File: config.mk
export PLATFORM = asap7
export DESIGN_NAME = if_id_queue
export DESIGN_NICKNAME = d
export VERILOG_FILES = /design/src/rtl/cpu_types_pkg.sv /design/src/rtl/if_id_queue.sv
export SDC_FILE = /design/constraint.sdc
export NUM_CORES = 1
export LEC_CHECK = 0
export BUFFER_PORTS_ARGS = -buffer_cell BUFx2_ASAP7_75t_R
export CAP_MARGIN = 20
export CELL_PAD_IN_SITES_DETAIL_PLACEMENT = 0
export CELL_PAD_IN_SITES_GLOBAL_PLACEMENT = 2
export CORE_MARGIN = 1.2
export CORE_UTILIZATION = 41
export CORNER = WC
export CTS_BUF_LIST = BUFx16f_ASAP7_75t_R
export DETAILED_ROUTE_END_ITERATION = 10
export GPL_TIMING_DRIVEN = 0
export PLACE_DENSITY = 0.95
export SYNTH_ARGS = -nofsm -noshare
export SYNTH_HDL_FRONTEND = slang
export SYNTH_SLANG_ARGS = --single-unit
File: constraint.sdc
# times in ps, capacitances in fF
create_clock -name CLK -period 570 [get_ports CLK]
set_input_delay 57 -clock CLK [delete_from_list [all_inputs] [get_ports CLK]]
set_output_delay 57 -clock CLK [all_outputs]
set_load 3 [all_outputs]
File: src/rtl/cpu_types_pkg.sv
// Shared CPU datapath types: machine word, opcode field width and the
// opcode that terminates fetch.
package cpu_types_pkg;

    localparam int WORD_W = 32;
    typedef logic [WORD_W-1:0] word_t;

    localparam int OP_W = 6;
    typedef logic [OP_W-1:0] opcode_t;

    localparam opcode_t HALT_OPCODE = 6'b111111;

endpackage

File: src/rtl/if_id_queue.sv
// Fetch-to-decode instruction queue: a small circular FIFO of {instr, npc}
// that also tracks a fetched HALT (stops fetch) and a retired HALT (halt out).
module if_id_queue
    import cpu_types_pkg::*;
#(
    parameter int      DEPTH   = 4,
    parameter int      IW      = $bits(word_t),
    parameter int      PW      = $bits(word_t),
    parameter opcode_t HALT_OP = HALT_OPCODE
) (
    input  logic                     CLK,
    input  logic                     nRST,
    input  logic                     ihit,
    input  logic [IW-1:0]            instr,
    input  logic [PW-1:0]            npc,
    input  logic                     deq,
    input  logic                     flush,
    output logic [IW-1:0]            instr_out,
    output logic [PW-1:0]            npc_out,
    output logic                     valid_out,
    output logic                     full,
    output logic [$clog2(DEPTH):0]   count,
    output logic                     fetch_stall,
    output logic                     halt
);

    localparam int PTR_W = $clog2(DEPTH);
    localparam int CW    = PTR_W + 1;

    logic [IW-1:0]    instr_mem_q [DEPTH];
    logic [IW-1:0]    instr_mem_d [DEPTH];
    logic [PW-1:0]    npc_mem_q   [DEPTH];
    logic [PW-1:0]    npc_mem_d   [DEPTH];
    logic [PTR_W-1:0] wr_ptr_q, wr_ptr_d;
    logic [PTR_W-1:0] rd_ptr_q, rd_ptr_d;
    logic [CW-1:0]    count_q, count_d;
    logic             halt_seen_q, halt_seen_d;
    logic             halt_q, halt_d;

    logic             enq_ok, deq_ok;
    logic             empty;

    assign empty     = (count_q == '0);
    assign full      = (count_q == CW'(DEPTH));
    assign valid_out = !empty;
    assign count     = count_q;
    assign halt      = halt_q;

    assign fetch_stall = full || halt_seen_q;

    // Full is judged on the current occupancy, so a same-cycle dequeue never
    // frees a slot for the incoming instruction.
    assign enq_ok = ihit && !full && !halt_seen_q && !flush;
    assign deq_ok = deq && valid_out && !flush;

    assign instr_out = empty ? '0 : instr_mem_q[rd_ptr_q];
    assign npc_out   = empty ? '0 : npc_mem_q[rd_ptr_q];

    always_comb begin
        instr_mem_d = instr_mem_q;
        npc_mem_d   = npc_mem_q;
        wr_ptr_d    = wr_ptr_q;
        rd_ptr_d    = rd_ptr_q;
        count_d     = count_q;
        halt_seen_d = halt_seen_q;
        halt_d      = halt_q;

        if (enq_ok) begin
            instr_mem_d[wr_ptr_q] = instr;
            npc_mem_d[wr_ptr_q]   = npc;
            wr_ptr_d              = wr_ptr_q + PTR_W'(1);
            if (instr[IW-1 -: OP_W] == HALT_OP)
                halt_seen_d = 1'b1;
        end

        if (deq_ok) begin
            rd_ptr_d = rd_ptr_q + PTR_W'(1);
            if (instr_mem_q[rd_ptr_q][IW-1 -: OP_W] == HALT_OP)
                halt_d = 1'b1;
        end

        if (enq_ok && !deq_ok)
            count_d = count_q + CW'(1);
        else if (deq_ok && !enq_ok)
            count_d = count_q - CW'(1);

        // Redirect empties the queue and re-arms fetch; a retired halt stays.
        if (flush) begin
            wr_ptr_d    = '0;
            rd_ptr_d    = '0;
            count_d     = '0;
            halt_seen_d = 1'b0;
        end
    end

    always_ff @(posedge CLK or negedge nRST) begin
        if (!nRST) begin
            for (int i = 0; i < DEPTH; i++) begin
                instr_mem_q[i] <= '0;
                npc_mem_q[i]   <= '0;
            end
            wr_ptr_q    <= '0;
            rd_ptr_q    <= '0;
            count_q     <= '0;
            halt_seen_q <= 1'b0;
            halt_q      <= 1'b0;
        end else begin
            instr_mem_q <= instr_mem_d;
            npc_mem_q   <= npc_mem_d;
            wr_ptr_q    <= wr_ptr_d;
            rd_ptr_q    <= rd_ptr_d;
            count_q     <= count_d;
            halt_seen_q <= halt_seen_d;
            halt_q      <= halt_d;
        end
    end

endmodule

==> results of run 1 <==
worst min path at each step:
stage | slack (ps) | to | startpoint
2_1_floorplan | 29 | count[0] | nRST
3_3_place_gp | 92 | wr_ptr_q[1] | flush
3_5_place_dp | 65 | npc_mem_q[10] | nRST
4_1_cts | 8 | npc_mem_q[8] | nRST
5_1_grt | 8 | npc_mem_q[8] | nRST
6_report | 10 | npc_mem_q[8] | nRST
through the flow:
step | power (W) | setup slack, ps | utilization | cells
floorplan | 0.000859 | 135 | - | 1841
global placement | 0.000938 | -362 | 0.469 | 2144
detailed placement | 0.000942 | 76.6 | 0.473 | 2148
CTS | 0.00126 | 3.26 | 0.486 | 2177
global route | 0.00130 | 1.12 | 0.487 | 2176
finish | 0.00126 | 16.8 | 0.487 | 2176
cell families (layout without fill, tap and decap cells):
group,after synthesis,after routing
AO/OA/AOI/OAI,469,469
XOR/XNOR,1,1
buffers and inverters,433,602
flip-flops,265,265
other,1,265
AND/OR/NAND/NOR,408,408
sequential cells by signal, indices dropped and copies added, names as in the netlist:
| register | cells |
|---|---|
| count | 3 |
| halt | 1 |
| npc_mem_q | 128 |
| rd_ptr_q | 2 |
| wr_ptr_q | 2 |
| instr_mem_q | 128 |
| halt_seen_q | 1 |
layer usage:
| layer | wire (um) | vias to the layer above | part of all wire |
|---|---|---|---|
| M4 | 650 | 121 | 0.11 |
| M5 | 152 | 0 | 0.025 |
| M1 | - | 6026 | - |
| M6 | 0 | 0 | 0 |
| M7 | 0 | - | 0 |
| M3 | 2970 | 1263 | 0.50 |
| M2 | 2220 | 9528 | 0.37 |
timing repair:
action	CTS	global route
gates resized for setup	18	14
cloned	0	0
setup endpoints to repair	60	57
hold buffers	3	0
hold endpoints to repair	27	0
power by group:
| part | switching [W] | internal (W) |
|---|---|---|
| clock | 0.000156 | 0.000165 |
| combinational | 0.000200 | 0.000189 |
| sequential | 0.0000516 | 0.000500 |
layout make-up:
cell class | count | area (sq um) | share of cell area
sequential | 265 | 100 | 0.405
tie | 265 | 11.6 | 0.0468
timing repair buffer | 144 | 12.1 | 0.0486
buffer | 164 | 13.4 | 0.0539
multi-input combinational | 878 | 87.8 | 0.354
clock inverter | 10 | 0.656 | 0.00265
clock buffer | 17 | 5.45 | 0.0220
inverter | 267 | 11.7 | 0.0472
tap | 166 | 4.84 | 0.0195
tightest hold or removal path, stage by stage:
cell	delay, ps
BUFx2	20
BUFx8	30
BUFx24	37
cells in the final DEF (no fill, tap or decap):
cell,netlist,layout
AO211x2,1,1
BUFx3,10,13
AO21x1,169,169
AO21x2,27,27
AND3x1,6,6
XNOR2x2,1,1
OA222x2,1,1
AO31x2,1,1
AND2x4,1,1
OA21x2,132,132
AND4x1,194,194
OA22x2,1,1
AOI21x1,4,4
INVx8,0,1
OR4x1,66,66
INVx3,0,1
TIEHIx1,1,265
NOR2x1,1,1
OR2x2,1,1
BUFx2,143,264
OAI22x1,1,1
OR3x1,5,5
BUFx24,0,4
NAND3x2,0,1
NAND2x1,131,131
OAI21x1,1,1
BUFx6f,2,3
BUFx16f,0,17
AOI211x1,1,1
INVx1,266,267
INVx2,1,8
DFFASRHQNx1,265,265
BUFx4f,11,23
OA211x2,130,130
BUFx8,0,1
AND2x2,2,2
==> key figures, run 1 <==
Clocking
  – H-tree depth: 1
  – Num CTS Buffers: 17
  – CTS tree: done
  – CTS Sinks: 265
  – Worst-path clk slew: 21 ps
  – Clock Path Buffers: 3
  – Post-CTS Setup Repair Bufs: 0
  – Clock Tree Root: BUFx16f
  – Clock latency at the later pin of the worst-skew pair: 100 ps

Detailed routing
  – Drt wl/cell: 2.76 um
  – ANT nets after route: 0
  – DRT Wirelength: 6000 um
  – Via/cell ratio: 7.78
  – Initial DRC count: 423
  – DRC: 0
  – Vias: 16900
  – Drt first pass iters: 4

Worst setup path
  – Crit. path cell count: 7
  – CP Buf/Inv Count: 4
  – CP Class: reg -> out
  – Setup crit end: npc_out[22]
  – Worst path top cell family by delay: buffers and inverters
  – Critical Path RT: 513 ps
  – Crit path DAT: 496 ps
  – Worst R2R Path Depth: 6
  – Worst r2r src: count[1]
  – Crit-path slowest cell: DFFASRHQNx1
  – CP Launch Type: flip-flop
  – Max stage delay on crit path: 79 ps
  – Crit-path cells: BUFx2 > BUFx4f > BUFx4f > NAND2x1 > OA211x2 > OA21x2 > BUFx2
  – Reg2Reg Capture Point: instr_mem_q[30]
  – Max Fanout on Critical Path: 10
  – Worst Setup SP: rd_ptr_q[0]
  – CP endpoint kind: primary output
  – R2R setup slack: 59 ps

GRT
  – GR peak layer: M2
  – First-pass GRT wire length: 8920 um
  – Vias in the first global route: 15200
  – Largest net degree at the start of global routing: 70
  – GR Util M4: 0.0214
  – M3 global-route usage: 0.230
  – Gr ovfl total: 0
  – GR Util M2: 0.267
  – GRT Util Overall: 0.110

Synth
  – Yosys top cell area share: 0.472
  – Synth area leaders: DFFASRHQNx1 47%, AND4x1 9.3%, OA211x2 7.1%
  – Synth Cell Area: 213 sq um
  – Avg Inst Size Synth: 0.135 sq um
  – Simple-gate share of the synthesized area: 0.186
  – YS warnings: 1
  – Async set-reset flop share out of synthesis: 1.00
  – Largest area contributor in the netlist: DFFASRHQNx1
  – Cells after Synth: 1577
  – Compound-gate portion of the synthesized area: 0.225
  – Seq/Total Area, Yosys: 0.472
  – Synth top cells by count: 266 x INVx1, 265 x DFFASRHQNx1, 194 x AND4x1
  – Count leader, synth: INVx1
  – Post-synthesis adder-cell area fraction: 0
  – Number of library cell types mapped by synthesis: 31
  – Post-synth top flop: DFFASRHQNx1
  – Xor and xnor area share after synthesis: 0.000754
  – Synth Register Bits: 265
  – Largest family of logic cells by synthesized area: compound AO/OA/AOI/OAI gates

STA
  – Final setup violation count: 0
  – Worst-Margin Slew: 179 ps
  – Setup tns final: 0 ps
  – Final hold vios: 0
  – Fin crit share: 0.971
  – Hold slack: 10.4 ps
  – Clock skew: 8.46 ps
  – F_max: 1810 MHz
  – Slew Limit Fails: 0
  – Slew HR: 0.442
  – RSZ-0062 raised after global routing: no
  – Min Tclk post-route: 553 ps

Power and ir drop
  – Worst IR drop on VDD: 0.00205 V
  – P_leak: 2520 nW
  – Pwr Density: 5100 mW/mm^2

Final layout
  – Layout cell share with drive strength beyond 1: 0.315
  – Layout area overhead: 16.5%
  – Cell area after layout: 248 sq um
  – Nets@finish: 2071
  – Fillers: 2767
  – Ant diodes: 0

Placement
  – DP Wirelength: 4230 um
  – Placed cell area: 241 sq um
  – Buffers on Ports: 137
  – RD Place Congestion: 0.572

Run status
  – Status: finished clean

Die
  – Die area: 634 sq um
  – Chip width: 25.2 um
  – Top Ports: 140
  – Initial core utilization: 0.418
  – Die Height: 25.2 um
  – Core area: 509 sq um
  – Num rows: 83

Run
  – Max-Cap Viols: 0

Worst hold path
  – Worst hold path type: in -> async
(Power assumes the default switching activity.)
==> run 2: changes to the inputs <==
- REMOVE_ABC_BUFFERS: not set -> 1
==> key figures, run 2 (synthesized netlist as in run 1, its figures left out) <==
Run status
  – Status: finished clean

STA
  – Slew Limit Fails: 0
  – Worst-Margin Slew: 210 ps
  – F_max: 1820 MHz
  – Final setup violation count: 0
  – Slew HR: 0.344
  – Setup tns final: 0 ps
  – Clock skew: 9.22 ps
  – Final hold vios: 0
  – Fin crit share: 0.966
  – Min Tclk post-route: 551 ps

Worst setup path
  – CP endpoint kind: primary output
  – Worst r2r src: count[0]
  – CP Class: reg -> out
  – Reg2Reg Capture Point: npc_mem_q[64]
  – Max Fanout on Critical Path: 7
  – R2R setup slack: 21 ps
  – Crit path DAT: 494 ps
  – Critical Path RT: 513 ps
  – CP Launch Type: flip-flop
  – Worst R2R Path Depth: 10

Final layout
  – Fin cells: 2198
  – Multi-input gate area: 88.1 sq um
  – Cell area after layout: 263 sq um
  – Final Util: 0.517
  – Most common cell after layout, fill and taps aside: INVx1
  – FF+latch area: 100 sq um
  – Ant diodes: 0
  – Nets@finish: 2092
  – Layout cell share with drive strength beyond 1: 0.326
  – Fillers: 2619
  – Most frequent cells in the layout: 268 x INVx1, 265 x DFFASRHQNx1, 265 x TIEHIx1, 194 x AND4x1, 169 x AO21x1
  – Layout area overhead: 23.8%

Power and ir drop
  – Worst IR drop on VDD: 0.00243 V
  – Pwr Density: 4900 mW/mm^2
  – P_leak: 3060 nW

Placement
  – Placed cell area: 250 sq um
  – Inst Count DP: 2137
  – DP Wirelength: 3780 um
  – RD Place Congestion: 0.512
  – Buffers on Ports: 139

Die
  – Initial core utilization: 0.418
  – Num rows: 83
  – Die area: 634 sq um
  – Chip width: 25.2 um
  – Top Ports: 140
  – Core area: 509 sq um
  – Die Height: 25.2 um

GRT
  – Largest net degree at the start of global routing: 68
  – Vias in the first global route: 15100
  – GR peak layer: M2
  – First-pass GRT wire length: 8440 um
  – M3 global-route usage: 0.207
  – GRT Util Overall: 0.101
  – GR Util M2: 0.247
  – Gr ovfl total: 0
  – GR Util M4: 0.0191

Detailed routing
  – Drt first pass iters: 4
  – Vias: 16900
  – Via/cell ratio: 7.68
  – DRC: 0
  – Drt wl/cell: 2.48 um
  – M4 wire length: 610 um
  – DRT Wirelength: 5460 um
  – Detailed-routing wirelength on M2: 2000 um
  – ANT nets after route: 0
  – Initial DRC count: 472
  – DR WL M3: 2680 um

Run
  – Max-Cap Viols: 0

Clocking
  – Clock Tree Root: BUFx16f
  – Worst-path clk slew: 21 ps
  – H-tree depth: 1
  – Clock Path Buffers: 3
  – Num CTS Buffers: 17
  – CTS tree: done
  – Clock latency at the later pin of the worst-skew pair: 97 ps
  – CTS Sinks: 265

Worst hold path
  – Worst hold path type: in -> async
[run 2: how the worst max path moves through the flow]
stage / from / end / slack, ps / depth (start not counted)
2_1_floorplan: wr_ptr_q[1] / instr_mem_q[64] / -1374 / 3
3_3_place_gp: wr_ptr_q[1] / npc_mem_q[68] / -2240 / 3
3_5_place_dp: wr_ptr_q[1] / instr_mem_q[84] / -109 / 10
4_1_cts: rd_ptr_q[0] / npc_out[4] / -21 / 10
5_1_grt: count[0] / npc_out[0] / -0.2 / 8
6_report: rd_ptr_q[0] / npc_out[20] / 19 / 9
[run 2: report_power, final]
part	switching (W)	total [W]	internal, W
Combinational	0.000198	0.000419	0.000219
Clock	0.000154	0.000319	0.000165
Sequential	0.0000512	0.000552	0.000500
Total	0.000402	0.00129	0.000884
[run 2: routing by layer]
| metal | vias up | share of wire |
|---|---|---|
| M7 | - | 0 |
| M3 | 1255 | 0.49 |
| M6 | 0 | 0 |
| M5 | 4 | 0.030 |
| M4 | 133 | 0.11 |
| M2 | 9412 | 0.37 |
| M1 | 6070 | - |
[run 2: area by class of cell]
cell class,count,share of cell area
sequential,265,0.382
timing repair buffer,329,0.152
tap,166,0.0184
clock inverter,11,0.00249
tie,265,0.0440
multi-input combinational,878,0.335
clock buffer,17,0.0207
inverter,267,0.0460
[run 2: worst max-delay path, cell delays in order, from the launching register on]
cell         delay (ps)
DFFASRHQNx1          94
BUFx6f               41
BUFx12f              29
BUFx12f              28
BUFx12f              30
BUFx12f              28
NAND2x2              10
OA211x2              54
OA21x2               42
BUFx6f               29
[run 2: per-stage QoR]
stage	hold WS [ps]	power, W	worst slack [ps]
finish	9.73	0.00129	19.3
global route	9.39	0.00133	-0.196
CTS	8.32	0.00129	-21.3
detailed placement	67.9	0.000956	-109
global placement	91.6	0.000970	-2240
floorplan	28.8	0.000883	-1374
[run 2: what timing repair did]
| item | CTS | global route |
|---|---|---|
| hold endpoints to repair | 31 | 0 |
| resized for setup | 89 | 10 |
| setup buffers | 27 | 6 |
| hold buffers | 3 | 0 |
| gates cloned | 9 | 0 |
| pin swaps | 22 | 13 |
| endpoints found under the setup margin | 251 | 106 |
==> run 3: changes to the inputs <==
- CORE_ASPECT_RATIO: not set -> 0.6
- RECOVER_POWER: not set -> 50
==> key figures, run 3 (synthesized netlist as in run 1, its figures left out) <==
Placement
  – Inst Count DP: 2134
  – Setup WS pre-CTS: -186 ps
  – Buffers on Ports: 139
  – RD Place Congestion: 0.530
  – Placed cell area: 250 sq um
  – DP Wirelength: 3820 um

Final layout
  – Layout cell share with drive strength beyond 1: 0.337
  – Layout area overhead: 24.7%
  – Ant diodes: 0
  – Nets@finish: 2112
  – Most frequent cells in the layout: 265 x DFFASRHQNx1, 265 x TIEHIx1, 263 x INVx1, 194 x AND4x1, 169 x AO21x1
  – Cell area after layout: 265 sq um
  – Fin cells: 2214

Worst hold path
  – Hold Path End: wr_ptr_q[1]
  – Hold path depth: 3
  – Hold_sp: flush
  – Worst hold path type: in -> reg

Worst setup path
  – Crit-path slowest cell: DFFASRHQNx1
  – Reg2Reg Capture Point: instr_mem_q[52]
  – CP Buf/Inv Count: 9
  – CP Launch Type: flip-flop
  – CP endpoint kind: primary output
  – Max stage delay on crit path: 111 ps
  – Max Fanout on Critical Path: 5
  – Crit-path most repeated cell: BUFx12f
  – Worst path top cell family by delay: buffers and inverters
  – Worst R2R Path Depth: 11
  – CP Class: reg -> out
  – Critical Path RT: 513 ps
  – Crit path DAT: 556 ps
  – Worst r2r src: wr_ptr_q[0]
  – Crit-path cells: BUFx6f > BUFx12f > BUFx12f > BUFx12f > BUFx12f > BUFx12f > BUFx12f > BUFx12f > OA211x2 > OA21x2 > BUFx6f
  – R2R setup slack: 8 ps

Clocking
  – Num CTS Buffers: 16
  – H-tree depth: 1
  – CTS Sinks: 265
  – Clock Tree Root: BUFx16f
  – Clock latency at the later pin of the worst-skew pair: 99 ps
  – Worst-path clk slew: 24 ps
  – Clock Path Buffers: 3
  – CTS tree: done

Die
  – Num rows: 64
  – Initial core utilization: 0.420
  – Top Ports: 140
  – Chip width: 31.8 um
  – Die Height: 20.0 um
  – Core area: 507 sq um
  – Die area: 637 sq um

STA
  – F_max: 1630 MHz
  – Slew Limit Fails: 115
  – Clock skew: 9.23 ps
  – RSZ-0062 raised after global routing: yes
  – Slew HR: -0.413
  – Worst-Margin Slew: 452 ps
  – Final hold vios: 0
  – Fin crit share: 1.07
  – Final setup violation count: 19
  – Setup tns final: -565 ps
  – Min Tclk post-route: 613 ps
  – Final WS setup: -42.6 ps

GRT
  – M3 global-route usage: 0.204
  – Vias in the first global route: 15200
  – GR Util M2: 0.268
  – GR peak layer: M2
  – GRT Util Overall: 0.105
  – First-pass GRT wire length: 8660 um
  – Gr ovfl total: 0
  – Largest net degree at the start of global routing: 67
  – GR Util M4: 0.0236

Power and ir drop
  – P_leak: 3150 nW
  – Pwr Density: 4920 mW/mm^2
  – Worst IR drop on VDD: 0.00281 V
  – Final Power: 0.00130 W

Detailed routing
  – DRC: 0
  – ANT nets after route: 0
  – Drt first pass iters: 5
  – DRT Wirelength: 5760 um
  – Drt wl/cell: 2.60 um
  – Initial DRC count: 504
  – Vias: 17200
  – Via/cell ratio: 7.77

Run status
  – Status: complete, but fails checks
  – Failing checks: slew limit, setup timing

Run
  – Max-Cap Viols: 0
## run 3: changes by cell type in the layout (fill, tap and decap cells not counted), moves of 4 or more
cell / change
BUFx24: -4
INVx1: -5
BUFx2: +14
BUFx6f: +8
BUFx3: -5
BUFx12f: +8
## run 3: cell type report
cell class	instances	area [sq um]
Multi-Input combinational cell	878	88.3
Inverter	267	12.1
Timing Repair inverter	2	0.204
Tap cell	161	4.69
Fill cell	2574	241
Tie cell	265	11.6
Sequential cell	265	100
Clock buffer	17	5.45
Clock inverter	11	0.787
Timing Repair Buffer	348	41.8
## run 3: metal layers
metal | routed length, um | vias to the layer above | share of wire
M7 | 0 | - | 0
M6 | 0 | 0 | 0
M5 | 174 | 2 | 0.030
M4 | 653 | 147 | 0.11
M3 | 2710 | 1330 | 0.47
M2 | 2220 | 9616 | 0.39
M1 | - | 6111 | -
## run 3: what timing repair did
item | 4_1_cts | 5_1_grt
setup endpoints to repair | 321 | 157
gates resized for setup | 93 | 42
pin swaps | 16 | 32
cloned | 6 | 3
hold buffers | 4 | 0
setup buffers | 45 | 12
hold endpoints to repair | 50 | 0
## run 3: through the flow
stage / hold slack [ps] / utilization
final: 9.28 / 0.524
after global placement: 92.3 / 0.446
after floorplan: 28.8 / -
after CTS: 5.10 / 0.522
after detailed placement: 78.0 / 0.494
after global routing: 6.21 / 0.524
## run 3: worst min-delay path, cell delays in order
cell and delay, ps:
BUFx2 19, BUFx2 37, AOI21x1 17
## run 3: worst max-delay path by stage
stage,startpoint,to,slack [ps],cells after the start
CTS,rd_ptr_q[0],instr_out[11],-41,11
detailed placement,wr_ptr_q[0],instr_mem_q[3],-186,13
finish,rd_ptr_q[0],instr_out[21],-43,11
global placement,wr_ptr_q[1],npc_mem_q[91],-2282,3
floorplan,wr_ptr_q[1],instr_mem_q[64],-1374,3
global route,rd_ptr_q[0],instr_out[11],-50,11
## run 3: where the power goes
| part | internal [W] | switching [W] | total (W) | leakage [nW] |
|---|---|---|---|---|
| Combinational | 0.000221 | 0.000201 | 0.000425 | 2440 |
| Clock | 0.000167 | 0.000161 | 0.000327 | 132 |
| Sequential | 0.000500 | 0.0000520 | 0.000552 | 578 |
| Total | 0.000887 | 0.000414 | 0.00130 | 3150 |
